===== config.mk =====
export PLATFORM = asap7
export DESIGN_NAME = array_stream_reader_flat
export DESIGN_NICKNAME = d
export VERILOG_FILES = /design/src/rtl/array_stream_reader_if.sv /design/src/rtl/array_stream_reader.sv /design/src/flat_wrapper.sv
export SDC_FILE = /design/constraint.sdc
export NUM_CORES = 1
export LEC_CHECK = 0
export BUFFER_PORTS_ARGS = -buffer_cell BUFx2_ASAP7_75t_R
export CAP_MARGIN = 20
export CELL_PAD_IN_SITES_DETAIL_PLACEMENT = 1
export CELL_PAD_IN_SITES_GLOBAL_PLACEMENT = 1
export CORE_AREA = 1 1 21.2 15.4
export CORNER = TC
export DETAILED_ROUTE_END_ITERATION = 6
export DIE_AREA = 0 0 22.2 16.4
export MAX_ROUTING_LAYER = M5
export PLACE_DENSITY = 0.66
export SLEW_MARGIN = 20
export SYNTH_ARGS = -nofsm -noshare
export SYNTH_HDL_FRONTEND = slang
export SYNTH_SLANG_ARGS = --single-unit

===== constraint.sdc =====
# times in ps, capacitances in fF
create_clock -name clk -period 350 [get_ports clk]
set_clock_uncertainty 15 [all_clocks]
set_input_delay 35 -clock clk [delete_from_list [all_inputs] [get_ports clk]]
set_output_delay 35 -clock clk [all_outputs]
set_load 2 [all_outputs]

===== src/rtl/array_stream_reader_if.sv =====
// Bundle of the capture-writer port, the burst command and the valid/ready
// sample stream of array_stream_reader.
//   master : drives writes, start command and out_ready; observes stream/status
//   slave  : the reader engine itself
interface array_stream_reader_if #(
  parameter int DATA_W = 8,
  parameter int ADDR_W = 4
);
  logic              wr_en;
  logic [ADDR_W-1:0] wr_addr;
  logic [DATA_W-1:0] wr_data;
  logic              start;
  logic [ADDR_W-1:0] start_addr;
  logic [ADDR_W:0]   len;
  logic              out_valid;
  logic [DATA_W-1:0] out_data;
  logic              out_last;
  logic              out_ready;
  logic              busy;
  logic              done;
  logic              start_err;
  logic [7:0]        beat_count;

  modport master (
    output wr_en, wr_addr, wr_data, start, start_addr, len, out_ready,
    input  out_valid, out_data, out_last, busy, done, start_err, beat_count
  );

  modport slave (
    input  wr_en, wr_addr, wr_data, start, start_addr, len, out_ready,
    output out_valid, out_data, out_last, busy, done, start_err, beat_count
  );
endinterface


===== src/rtl/array_stream_reader.sv =====
// Read-side engine for the 16-entry sample array. Holds the storage array,
// accepts one write per cycle from the capture writer, and on start streams
// len samples from start_addr (wrapping) over a valid/ready interface.
// Ports:
//   clk, rst_n : clock (rising edge), asynchronous active-low reset
//   bus        : array_stream_reader_if.slave (write port, burst command,
//                sample stream, busy/done/start_err status, beat_count)
//
// state  | meaning
// IDLE   | waiting for start
// STREAM | loading/presenting samples until the last one is accepted
// DONE   | one-cycle completion pulse, then back to IDLE
module array_stream_reader #(
  parameter int DATA_W = 8,
  parameter int ADDR_W = 4
) (
  input logic                clk,
  input logic                rst_n,
  array_stream_reader_if.slave bus
);
  localparam int DEPTH = 2 ** ADDR_W;

  typedef enum logic [1:0] {IDLE, STREAM, DONE} state_t;

  state_t            state;
  logic [DATA_W-1:0] mem [DEPTH];
  logic [ADDR_W-1:0] rd_ptr;
  logic [ADDR_W:0]   remaining;
  logic              out_valid;
  logic              out_last;
  logic [DATA_W-1:0] out_data;
  logic              busy;
  logic              done;
  logic              start_err;
  logic [7:0]        beat_count;
  logic              accept;
  logic              load;

  assign accept = out_valid && bus.out_ready;
  // A new sample may enter the output register when it is empty or being drained.
  assign load   = (state == STREAM) && (remaining != '0) && (!out_valid || bus.out_ready);

  // Storage is not reset; a same-cycle write is seen by the output load only
  // on the following cycle, so a colliding load returns the old contents.
  always_ff @(posedge clk) begin
    if (bus.wr_en) mem[bus.wr_addr] <= bus.wr_data;
  end

  always_ff @(posedge clk or negedge rst_n) begin
    if (!rst_n) begin
      state      <= IDLE;
      rd_ptr     <= '0;
      remaining  <= '0;
      out_valid  <= 1'b0;
      out_data   <= '0;
      out_last   <= 1'b0;
      busy       <= 1'b0;
      done       <= 1'b0;
      start_err  <= 1'b0;
      beat_count <= '0;
    end else begin
      done      <= 1'b0;
      start_err <= 1'b0;
      if (accept) beat_count <= beat_count + 8'd1;

      case (state)
        IDLE: begin
          if (bus.start) begin
            rd_ptr    <= bus.start_addr;
            remaining <= bus.len;
            busy      <= 1'b1;
            if (bus.len != '0) begin
              state <= STREAM;
            end else begin
              state <= DONE;
              done  <= 1'b1;
            end
          end
        end

        STREAM: begin
          if (bus.start) start_err <= 1'b1;
          if (accept && out_last) begin
            state     <= DONE;
            done      <= 1'b1;
            out_valid <= 1'b0;
            out_last  <= 1'b0;
          end else if (load) begin
            out_data  <= mem[rd_ptr];
            out_valid <= 1'b1;
            out_last  <= (remaining == 1);
            rd_ptr    <= rd_ptr + 1'b1;
            remaining <= remaining - 1'b1;
          end else if (accept) begin
            out_valid <= 1'b0;
            out_last  <= 1'b0;
          end
        end

        DONE: begin
          if (bus.start) start_err <= 1'b1;
          out_valid <= 1'b0;
          out_last  <= 1'b0;
          busy      <= 1'b0;
          state     <= IDLE;
        end

        default: begin
          state     <= IDLE;
          out_valid <= 1'b0;
          out_last  <= 1'b0;
          busy      <= 1'b0;
        end
      endcase
    end
  end

  assign bus.out_valid  = out_valid;
  assign bus.out_data   = out_data;
  assign bus.out_last   = out_last;
  assign bus.busy       = busy;
  assign bus.done       = done;
  assign bus.start_err  = start_err;
  assign bus.beat_count = beat_count;
endmodule


===== src/flat_wrapper.sv =====
// flat-port wrapper written by rule: the top's interface ports become plain ports
module array_stream_reader_flat 
#(
  parameter int DATA_W = 8,
  parameter int ADDR_W = 4
)
  (clk, rst_n, bus_wr_en, bus_wr_addr, bus_wr_data, bus_start, bus_start_addr, bus_len, bus_out_ready, bus_out_valid, bus_out_data, bus_out_last, bus_busy, bus_done, bus_start_err, bus_beat_count);
  array_stream_reader_if #(.DATA_W(DATA_W), .ADDR_W(ADDR_W)) bus_i ();
  input logic clk;
  input logic rst_n;
  input wire logic [$bits(bus_i.wr_en)-1:0] bus_wr_en;
  input wire logic [$bits(bus_i.wr_addr)-1:0] bus_wr_addr;
  input wire logic [$bits(bus_i.wr_data)-1:0] bus_wr_data;
  input wire logic [$bits(bus_i.start)-1:0] bus_start;
  input wire logic [$bits(bus_i.start_addr)-1:0] bus_start_addr;
  input wire logic [$bits(bus_i.len)-1:0] bus_len;
  input wire logic [$bits(bus_i.out_ready)-1:0] bus_out_ready;
  output wire logic [$bits(bus_i.out_valid)-1:0] bus_out_valid;
  output wire logic [$bits(bus_i.out_data)-1:0] bus_out_data;
  output wire logic [$bits(bus_i.out_last)-1:0] bus_out_last;
  output wire logic [$bits(bus_i.busy)-1:0] bus_busy;
  output wire logic [$bits(bus_i.done)-1:0] bus_done;
  output wire logic [$bits(bus_i.start_err)-1:0] bus_start_err;
  output wire logic [$bits(bus_i.beat_count)-1:0] bus_beat_count;
  assign bus_i.wr_en = bus_wr_en;
  assign bus_i.wr_addr = bus_wr_addr;
  assign bus_i.wr_data = bus_wr_data;
  assign bus_i.start = bus_start;
  assign bus_i.start_addr = bus_start_addr;
  assign bus_i.len = bus_len;
  assign bus_i.out_ready = bus_out_ready;
  assign bus_out_valid = bus_i.out_valid;
  assign bus_out_data = bus_i.out_data;
  assign bus_out_last = bus_i.out_last;
  assign bus_busy = bus_i.busy;
  assign bus_done = bus_i.done;
  assign bus_start_err = bus_i.start_err;
  assign bus_beat_count = bus_i.beat_count;
  array_stream_reader #(.DATA_W(DATA_W), .ADDR_W(ADDR_W)) u_core (.clk(clk), .rst_n(rst_n), .bus(bus_i));
endmodule

== Word-level counts from Yosys, hierarchy flattened ==
Memory sizes are Yosys's and may differ from the RTL's. A register that Yosys moved wholly into a read port is not among the register bits.
Index checks and enable logic that the tools add are counted.

* Reductions and logical operators: 17
* $add $sub $neg: 3
* Equal/unequal tests: 8
* Bitwise operators: 3
* Muxes and demuxes: 29

{| class="wikitable"
|+ Operators by type and width
! kind !! number
|-
| $mux 5 || 3
|-
| $mux 1 || 13
|-
| $mux 4 || 3
|-
| $pmux 5 s2 || 1
|-
| $reduce_bool 5->1 || 2
|-
| $add 8x1->8 const B || 1
|-
| $pmux 1 s2 || 4
|-
| $pmux 4 s2 || 1
|-
| $mux 2 || 3
|-
| $ne 2x2->1 const B || 3
|-
| $reduce_and 2->1 || 3
|-
| $eq 5x1->1 const B || 1
|-
| $sub 5x1->5 const B || 1
|-
| $add 4x1->4 const B || 1
|-
| $logic_and 1x1->1 || 4
|-
| $ne 4x2->1 const B || 1
|-
| $pmux 2 s2 || 1
|-
| $reduce_and 4->1 || 1
|-
| $not 1->1 || 3
|-
| $reduce_and 3->1 || 1
|-
| $eq 2x1->1 const B || 1
|-
| $eq 2x2->1 const B || 1
|-
| $logic_not 1->1 || 2
|-
| $logic_not 2->1 || 1
|-
| other kinds (4) || 4
|}

* Register bits after elaboration: 24
* Memories kept: 1
* Input bits: 26
* Word-level logic and storage cells: 70
* Bits in writable memories: 128
* Output and inout port bits: 21

{| class="wikitable"
|+ Memories
! name !! words !! bits a word !! rd ports !! clocked after Yosys merged registers in !! wr ports !! line !! text
|-
| u_core.mem || 16 || 8 || 1 || 1 || 1 || array_stream_reader.sv:26 || <nowiki>logic [DATA_W-1:0] mem [DEPTH];</nowiki>
|}

== Logic depth before layout (Yosys ltp) ==
Gate-level depths: netlist of run 1.

* Depth in word-level cells: 6
* Gate-level depth with buffers: 8
* Gate-level depth less buffers: 5

== Least setup slack after synthesis of run 1 ==
Ideal clock, no wire load.

* Kind: register to register
* From: reg u_core.remaining[0]
* To: reg u_core.rd_ptr[3]
* Arrival time: 233.5 ps
* Library setup time: 28.1 ps
* Cell stages (with the launch flop): 6
* Data required time: 306.9 ps
* Period minus slack after synthesis: 276.7 ps
* Setup slack: 73.3 ps
* Buffers on the path: 0
* Cell sequence: DFFASRHQNx1 -> AND5x1 -> OR2x6 -> NAND2x1 -> OA211x2 -> OAI22x1

* Word-level cells in the longest chain between the ends: 5

{| class="wikitable"
|+ Ends and longest elaborated chain
! item !! line !! text
|-
| start, declared || array_stream_reader.sv:28 || <nowiki>logic [ADDR_W:0] remaining;</nowiki>
|-
| start signal, assigned || array_stream_reader.sv:70 || <nowiki>remaining <= bus.len;</nowiki>
|-
| start signal, assigned || array_stream_reader.sv:93 || <nowiki>remaining <= remaining - 1'b1;</nowiki>
|-
| $reduce_bool 5->1 || array_stream_reader.sv:41 || <nowiki>assign load = (state == STREAM) && (remaining != '0) && (!out_valid || bus.out_ready);</nowiki>
|-
| $logic_and 1x1->1 (2 in series) || array_stream_reader.sv:41 ||
|-
| $ne 2x1->1 (no line) || n/a ||
|-
| $reduce_and 4->1 (no line) || n/a ||
|-
| end signal, assigned || array_stream_reader.sv:69 || <nowiki>rd_ptr <= bus.start_addr;</nowiki>
|-
| end signal, assigned || array_stream_reader.sv:92 || <nowiki>rd_ptr <= rd_ptr + 1'b1;</nowiki>
|-
| end, declared || array_stream_reader.sv:27 || <nowiki>logic [ADDR_W-1:0] rd_ptr;</nowiki>
|}

Every way passes these cells.
A chain may end at the register's enable or synchronous reset.

==> results of run 1 <==
[final cells by class]
type / instances / area share
inverters: 81 / 0.02835
well taps: 106 / 0.02443
flip-flops and latches: 160 / 0.3909
clock inverters: 7 / 0.004264
tie cells: 32 / 0.01106
repair buffers: 116 / 0.07110
multi-input cells: 555 / 0.4297
clock buffers: 25 / 0.04022
[synth_stat cells (all sizes together)]
master / count
AOI22: 10
AOI21: 4
BUF: 60
AND3: 27
OA22: 11
NOR3: 1
NOR2: 59
AND2: 33
AO32: 3
DFFHQN: 128
INV: 81
OA211: 40
OAI22: 5
TIEHI: 1
NAND2: 105
AND4: 16
OR5: 2
OR4: 2
OR3: 34
OA21: 76
AO21: 96
OAI21: 13
OR2: 11
DFFASRHQN: 32
AND5: 2
XNOR2: 5
[state kept, by name (all words and copies together) (netlist names)]
register,count
u_core.rd_ptr,4
u_core.bus.out_data,8
u_core.bus.out_valid,1
u_core.bus.busy,1
u_core.bus.out_last,1
u_core.bus.done,1
u_core.state,2
u_core.bus.start_err,1
u_core.mem,128
u_core.remaining,5
u_core.bus.beat_count,8
[metrics by stage]
stage               area (µm²)  setup WS (ps)  power (mW)
finish                   126.5          38.52       2.518
CTS                      126.4          42.80       2.522
global placement         117.3          48.87       1.985
global route             126.5          29.97       2.602
detailed placement       117.3          48.01       1.987
floorplan                113.8          73.32       1.820
[how the worst min path moves through the flow]
stage,from,end,slack (ps),depth (start not counted)
floorplan,rst_n,u_core.bus.beat_count[0],-1,0
global placement,bus_start,u_core.bus.start_err,44,2
detailed placement,bus_start,u_core.bus.start_err,44,2
CTS,bus_len[3],u_core.remaining[3],0.01,6
global route,bus_len[0],u_core.remaining[0],0.5,4
finish,bus_wr_data[5],u_core.mem[7][5],4,3
[routing by layer]
| metal | track usage | wire [µm] | vias to the layer above |
|---|---|---|---|
| M1 | - | - | 3057 |
| M2 | 0.2550 | 1354 | 4484 |
| M3 | 0.1527 | 1081 | 310 |
| M4 | 0.02051 | 162 | 37 |
| M5 | 0.01800 | 38 | 0 |
| M6 | - | 0 | 0 |
| M7 | - | 0 | - |
[cells by family (layout without fill, tap and decap cells)]
kind of cell    after synthesis  in the layout  share of synthesized area
flops                       160            160                     0.4398
simple gates                292            292                     0.2366
compound gates              258            258                     0.2396
xor+xnor                      5              5                   0.007261
other cells                   1             32                  0.0003890
buf+inv                     141            229                    0.07624
[power by group through the flow]
stage,Sequential (mW),Combinational [mW],Clock [mW]
after floorplan,0.895,0.925,0
after global placement,0.913,1.07,0
after detailed placement,0.913,1.07,0
after CTS,0.898,1.10,0.528
after global routing,0.907,1.15,0.546
final,0.898,1.10,0.524
[worst reg2reg max path, delay by kind of cell, from the launching register on]
kind | cells | stage delay, ps
simple gates | 3 | 108
flops | 1 | 76
buf+inv | 1 | 50
compound gates | 2 | 44
==> summary.txt, run 1 <==
share of the synthesized area in the top cell type -> 0.3320
arrival time worst endpoint -> 363 ps
n_diodes -> 0
Routed Antenna Nets -> 0
grt total ovfl -> 0
most common cell after layout, fill and taps aside -> DFFHQNx1
Power Dens Cells -> 19900 nW/µm²
fin. max-slew vios -> 0
Mapped Area -> 112.4 µm²
critical path endpoint category -> flop
Seq cells post-synth -> 160
first-pass GRT wire length -> 4008 µm
startpoint types -> flop
routed length per instance -> 2.436 µm
cells after synthesis -> 857
Final #Nets -> 989
Netlist cell types -> 35
share of cells above drive strength 1 -> 0.3566
Cell Rows -> 53
H-tree depth -> 4
Top delay family on crit path -> simple AND/OR/NAND/NOR gates
Synth Warn # -> 1
gr usage total -> 0.1178
# hold bufs at CTS -> 47
DPL Wire Length -> 1763 µm
Critical Path Sink -> u_core.bus.out_data[0]
max incr delay on CP -> 76 ps
final core utilization -> 0.4390
drt first pass iters -> 4
post_cts resized -> 0
Residual DRC -> 0
clock root cell -> BUFx4
total die area -> 364.1 µm²
clock share of power -> 0.208
crit path from -> u_core.rd_ptr[0]
Psw -> 0.8618 mW
final WL -> 2636 µm
crit path cell chain -> BUFx3 > AND2x2 > AO21x1 > AOI22x1 > AND4x2 > OR3x2
min Tclk post-route -> 311.5 ps
Syn Area/Cell -> 0.1312 µm²
register share of total power -> 0.356
Hold/Removal Path Class -> input port to flop
RR Startpoint -> u_core.rd_ptr[0]
# fillers -> 1786
Register Area -> 49.46 µm²
dpl cells -> 1001
Die Wd -> 22.20 µm
max-cap violations -> 0
worst slew pin tran -> 162.5 ps
ranking of synthesized cells by area -> DFFHQNx1 (33%), DFFASRHQNx1 (11%), NAND2x1 (8.0%)
Setup-failing EPs final -> 0
number of I/O port buffers -> 46
Critical Path RT -> 402 ps
unrepaired setup endpoints after global routing -> false
largest net degree at the start of global routing -> 40
register area share after synthesis -> 0.4398
FF-to-FF End -> u_core.bus.out_data[0]
cts bufs inserted -> 17
Crit-path slowest cell -> DFFASRHQNx1
Logic pwr share -> 0.436
Die Ht -> 16.40 µm
cell taking the most area after synthesis -> DFFHQNx1
reg2reg path depth -> 6
via density per instance -> 7.290
Hold Fails Final Rpt -> 0
CP bufs+invs -> 1
Placer Congestion -> 0.6034
most frequent cells in the layout -> DFFHQNx1 (128), NAND2x1 (103), BUFx2 (99)
Pleak -> 99.54 nW
fin cells -> 1082
number of global-route vias before repair -> 7108
top fanout value on the critical path -> 26
clock sinks -> 160
Core Box Area -> 288.2 µm²
Starting Density -> 0.3901
crit path kind -> flop to flop
P_int -> 1.656 mW
post-CTS setup repair buffer count -> 0
status -> complete, no violations
DRT iter0 DRCs -> 210
worst rel slew slack -> 0.4922
worst hold margin -> 3.773 ps
P&R area growth vs syn -> 12.53%
clk slew on worst S/H paths -> 16 ps
switching part of the total -> 0.3423
fmax -> 3210 MHz
setup slack, reg-to-reg -> 39 ps
Bufs on Longest Clock Path -> 2
CTS tree -> done
Crit path depth -> 6
vias -> 7888
# IOs -> 47
post-route setup TNS -> 0 ps
area of the multi-input gates -> 54.37 µm²
Final Cycle Share -> 0.8899
Peak VDD IR -> 0.005733 V
clock latency on the worst-skew pair -> 87 ps
Power figures use the tool's default switching activity.
==> run 2, diff against run 1 <==
- BUFFER_PORTS_ARGS: -buffer_cell BUFx2_ASAP7_75t_R -> default
- DONT_BUFFER_PORTS: default -> 1
- PLACE_DENSITY: 0.66 -> default
- PLACE_DENSITY_LB_ADDON: default -> 0.1
==> run 2 against run 1 <==
Net effect: maximum frequency down 3.3%; register-to-register slack worse by 11 ps; total power down 1.2%; setup slack worse by 11 ps; cell area down 0.89%; hold slack worse by 1.4 ps.
==> summary.txt, run 2 (synthesized netlist as in run 1, its figures left out) <==
post-route setup TNS -> 0 ps (unchanged)
final WL -> 2706 µm (+2.7%)
n_diodes -> 0 (unchanged)
worst rel slew slack -> 0.4626 (-0.02968)
startpoint types -> flop
Final #Nets -> 980 (-0.91%)
routed length per instance -> 2.524 µm (+3.6%)
share of cells above drive strength 1 -> 0.3499 (-0.006661)
Routed Antenna Nets -> 0 (unchanged)
Most flops, register -> u_core.mem
crit path kind -> flop to flop
gr usage total -> 0.1211 (+0.003373)
number of global-route vias before repair -> 7311 (+2.9%)
arrival time worst endpoint -> 375 ps (+11 ps)
number of I/O port buffers -> 0 (-100%)
worst slew pin tran -> 172.0 ps (+9.497 ps)
Power Dens Cells -> 19840 nW/µm² (-0.32%)
status -> complete, no violations
drt first pass iters -> 4 (unchanged)
Starting Density -> 0.3901 (unchanged)
Die Ht -> 16.40 µm (unchanged)
Cell Rows -> 53 (unchanged)
post_cts resized -> 0 (unchanged)
P&R area growth vs syn -> 11.53%
max-cap violations -> 0 (unchanged)
Hold Fails Final Rpt -> 0 (unchanged)
critical path endpoint category -> flop
# fillers -> 1776 (-0.56%)
Bufs on Longest Clock Path -> 2 (unchanged)
DRT iter0 DRCs -> 189 (-10%)
fmax -> 3103 MHz (-3.3%)
CTS tree -> done
Core Box Area -> 288.2 µm² (unchanged)
Pleak -> 98.02 nW (-1.5%)
vias -> 7778 (-1.4%)
Peak VDD IR -> 0.004533 V (-21%)
most frequent cells in the layout -> DFFHQNx1 (128), NAND2x1 (103), AO21x1 (96)
Setup-failing EPs final -> 0 (unchanged)
unrepaired setup endpoints after global routing -> false
Residual DRC -> 0 (unchanged)
fin. max-slew vios -> 0 (unchanged)
clock latency on the worst-skew pair -> 87 ps (about the same)
placed cell area -> 113.5 µm² (-3.3%)
top fanout value on the critical path -> 10 (-62%)
# IOs -> 47 (unchanged)
Hold Path Stages -> 3 (unchanged)
clock root cell -> BUFx4
clock sinks -> 160 (unchanged)
worst hold margin -> 2.334 ps (-1.438 ps)
Crit-path slowest cell -> DFFASRHQNx1
first-pass GRT wire length -> 4104 µm (+2.4%)
via density per instance -> 7.256 (-0.47%)
max incr delay on CP -> 82 ps (+6 ps)
min Tclk post-route -> 322.3 ps (+10.77 ps)
cts bufs inserted -> 17 (unchanged)
Final Cycle Share -> 0.9207 (+0.03077)
grt total ovfl -> 0 (unchanged)
Die Wd -> 22.20 µm (unchanged)
most common cell after layout, fill and taps aside -> DFFHQNx1
H-tree depth -> 4 (unchanged)
post-route cell area -> 125.4 µm² (-0.89%)
Hold/Removal Path Class -> input port to flop
max reg flops -> 128 (unchanged)
Critical Path RT -> 402 ps (about the same)
Placer Congestion -> 0.6119 (+1.4%)
reg2reg path depth -> 6 (unchanged)
Top Registers -> u_core.mem x128, u_core.bus.beat_count x8, u_core.bus.out_data x8
largest net degree at the start of global routing -> 50 (+25%)
crit path cell chain -> INVx2 > AND3x2 > OAI21x1 > OA211x2 > OAI22x1 > BUFx2
DPL Wire Length -> 1825 µm (+3.5%)
post-CTS setup repair buffer count -> 0 (unchanged)
total die area -> 364.1 µm² (unchanged)
clk slew on worst S/H paths -> 16 ps (about the same)
## run 2: path summary, 6_finish.rpt
path | from | slack, ps | to
min in group asynchronous | rst_n | 8 | u_core.remaining[1]
min reg2reg | u_core.mem[12][3] | 50 | u_core.mem[12][3]
min | bus_wr_addr[3] | 2 | u_core.mem[4][4]
max reg2reg | u_core.bus.out_valid | 28 | u_core.remaining[1]
max | u_core.bus.out_valid | 28 | u_core.remaining[1]
max in group asynchronous | rst_n | 271 | u_core.bus.out_data[1]
## run 2: metrics by stage
step	setup WS, ps	total power, mW	utilization	cells
global route	20.47	2.572	0.4351	1072
finish	27.75	2.487	0.4351	1072
detailed placement	49.70	1.937	0.3937	948
floorplan	73.32	1.820	-	888
CTS	30.12	2.495	0.4341	1068
global placement	51.63	1.927	0.3937	948
## run 2: routing by layer
layer / global-route usage / wire (µm)
M7: - / 0
M6: - / 0
M5: 0.02185 / 65
M4: 0.02687 / 156
M3: 0.1743 / 1233
M2: 0.2331 / 1251
## run 2: power by group
part           internal [mW]  switching [mW]  total [mW]
clock                  0.274           0.213       0.488
combinational          0.567           0.539        1.11
sequential             0.782           0.112       0.894
total                   1.62           0.864        2.49
## run 2: final cells by class
type,count,area (µm²),area share
Clock inverter,6,0.5395,0.004302
Clock buffer,25,4.607,0.03674
Sequential cell,160,49.46,0.3944
Tap cell,106,3.091,0.02465
Timing Repair Buffer,107,8.354,0.06662
Tie cell,32,1.400,0.01116
Multi-Input combinational cell,555,54.37,0.4336
Inverter,81,3.587,0.02860
## run 2: critical path, delay by kind of cell (launching register included)
family | cells | cell delay [ps]
AO/OA/AOI/OAI | 3 | 105
buffers and inverters | 2 | 50
AND/OR/NAND/NOR | 1 | 48
flip-flops | 1 | 82
## run 2: timing repair
item / 4_1_cts / 5_1_grt
endpoints found under the hold margin: 180 / 6
setup endpoints to repair: 0 / 0
hold buffers: 89 / 4
==> run 3, diff against run 2 <==
- MAX_ROUTING_LAYER: M5 -> default
==> run 3 against run 2 <==
Net effect: cell area decreased by 0.41%; clock power about the same; sequential share of layout area increased by 0.16 points; critical path type unchanged; final cell count decreased by 0.65%; routed wire length increased by 0.85%; non-clock buffer count decreased by 7; critical path depth unchanged; setup slack got worse by 2.7 ps.
==> summary.txt, run 3 (synthesized netlist as in run 1, its figures left out) <==
via density per instance -> 7.377 (+1.7%)
area of the multi-input gates -> 54.37 µm² (unchanged)
setup slack, reg-to-reg -> 25 ps (-3 ps)
Die Ht -> 16.40 µm (unchanged)
Peak VDD IR -> 0.005397 V (+19%)
Critical Path RT -> 401 ps (about the same)
top fanout value on the critical path -> 10 (unchanged)
worst slew pin tran -> 172.3 ps (+0.3286 ps)
reg2reg path depth -> 6 (unchanged)
post_cts resized -> 0 (unchanged)
largest net degree at the start of global routing -> 50 (unchanged)
grt total ovfl -> 0 (unchanged)
Hold Path Sink -> u_core.mem[4][1]
unrepaired setup endpoints after global routing -> false
most common cell after layout, fill and taps aside -> DFFHQNx1
Pleak -> 97.52 nW (-0.51%)
DPL Wire Length -> 1833 µm (+0.46%)
arrival time worst endpoint -> 376 ps (about the same)
Worst Hold Launch -> bus_wr_addr[3]
Hold Path Stages -> 3 (unchanged)
post-route setup TNS -> 0 ps (unchanged)
DRT iter0 DRCs -> 169 (-11%)
drt first pass iters -> 4 (unchanged)
clock sinks -> 160 (unchanged)
# fillers -> 1781 (+0.28%)
clk slew on worst S/H paths -> 16 ps (about the same)
critical path endpoint category -> flop
number of I/O port buffers -> 0 (unchanged)
M2 Routed Length -> 1221 µm (-2.4%)
dpl cells -> 948 (unchanged)
max reg flops -> 128 (unchanged)
most frequent cells in the layout -> DFFHQNx1 (128), NAND2x1 (103), AO21x1 (96)
Die Wd -> 22.20 µm (unchanged)
clock latency on the worst-skew pair -> 87 ps (about the same)
final WL -> 2729 µm (+0.85%)
fin. max-slew vios -> 0 (unchanged)
P&R area growth vs syn -> 11.07%
final core utilization -> 0.4333 (-0.001770)
FF-to-FF End -> u_core.remaining[3]
vias -> 7857 (+1.0%)
post-route cell area -> 124.9 µm² (-0.41%)
routed length per instance -> 2.562 µm (+1.5%)
Power Total -> 2.493 mW (+0.23%)
RR Startpoint -> u_core.remaining[1]
M3 Wirelength -> 1289 µm (+4.5%)
crit path from -> u_core.remaining[1]
H-tree depth -> 4 (unchanged)
Starting Density -> 0.3901 (unchanged)
Power Dens Cells -> 19960 nW/µm² (+0.64%)
n_diodes -> 0 (unchanged)
number of global-route vias before repair -> 7517 (+2.8%)
Most flops, register -> u_core.mem
Hold Fails Final Rpt -> 0 (unchanged)
CTS tree -> done
Cell Rows -> 53 (unchanged)
gr usage total -> 0.09395 (-0.02718)
cts bufs inserted -> 17 (unchanged)
max-cap violations -> 0 (unchanged)
total die area -> 364.1 µm² (unchanged)
fin cells -> 1065 (-0.65%)
Core Box Area -> 288.2 µm² (unchanged)
first-pass GRT wire length -> 4137 µm (+0.80%)
placed cell area -> 113.5 µm² (unchanged)
worst rel slew slack -> 0.4615 (-0.001026)
Residual DRC -> 0 (unchanged)
# IOs -> 47 (unchanged)
fmax -> 3078 MHz (-0.83%)
startpoint types -> flop
status -> complete, no violations
share of cells above drive strength 1 -> 0.3441 (-0.005788)
Register Area -> 49.46 µm² (unchanged)
Hold/Removal Path Class -> input port to flop
Setup-failing EPs final -> 0 (unchanged)
clock root cell -> BUFx4
Bufs on Longest Clock Path -> 2 (unchanged)
min Tclk post-route -> 324.9 ps (+2.686 ps)
Top Registers -> u_core.mem x128, u_core.bus.beat_count x8, u_core.bus.out_data x8
Placer Congestion -> 0.5734 (-6.3%)
wire length on M4 -> 167 µm (+7.1%)
Final Cycle Share -> 0.9284 (+0.007676)
Routed Antenna Nets -> 0 (unchanged)
crit path kind -> flop to flop
Final #Nets -> 973 (-0.71%)
-- run 3: final cells by class --
| cell class | count | area share |
|---|---|---|
| multi-input cells | 555 | 0.4353 |
| tie cells | 32 | 0.01121 |
| flip-flops and latches | 160 | 0.3960 |
| clock buffers | 28 | 0.03946 |
| clock inverters | 3 | 0.001751 |
| well taps | 106 | 0.02475 |
| repair buffers | 100 | 0.06281 |
| inverters | 81 | 0.02872 |
-- run 3: routing by layer --
metal	track usage	vias to the layer above	part of all wire
M6	0	0	0
M5	0.01800	0	0.019
M3	0.1826	322	0.47
M2	0.2311	4456	0.45
M7	0	-	0
M1	-	3025	-
M4	0.02698	54	0.061
-- run 3: worst max-delay path, cell delays in order, from the launching register on --
cell and delay (ps):
DFFASRHQNx1 79, AND5x1 57, OR2x6 30, NAND2x1 29, OA211x2 54, OAI22x1 15, BUFx2 23
-- run 3: repair_timing --
item | CTS | global route
hold buffers | 81 | 5
setup endpoints to repair | 0 | 0
endpoints found under the hold margin | 180 | 9
setup buffers | 0 | 0
-- run 3: how the worst max path moves through the flow --
| stage | end | slack [ps] | cells after the start |
|---|---|---|---|
| after floorplan | u_core.rd_ptr[3] | 73 | 5 |
| final | u_core.remaining[3] | 25 | 6 |
| after global routing | u_core.remaining[4] | 13 | 9 |
| after CTS | u_core.remaining[4] | 28 | 9 |
| after global placement | u_core.bus.out_data[6] | 52 | 7 |
| after detailed placement | u_core.bus.out_data[5] | 48 | 7 |
-- run 3: metrics by stage --
stage               hold slack [ps]  setup WS (ps)
global placement            -0.3460          51.60
global route                 0.2181          13.31
floorplan                    -1.163          73.32
CTS                          0.2434          28.16
finish                        3.419          25.06
detailed placement          -0.5814          48.07
-- run 3: power breakdown --
| part | internal [mW] | total [mW] | switching (mW) |
|---|---|---|---|
| combinational | 0.568 | 1.11 | 0.541 |
| clock | 0.284 | 0.489 | 0.204 |
| sequential | 0.782 | 0.895 | 0.113 |
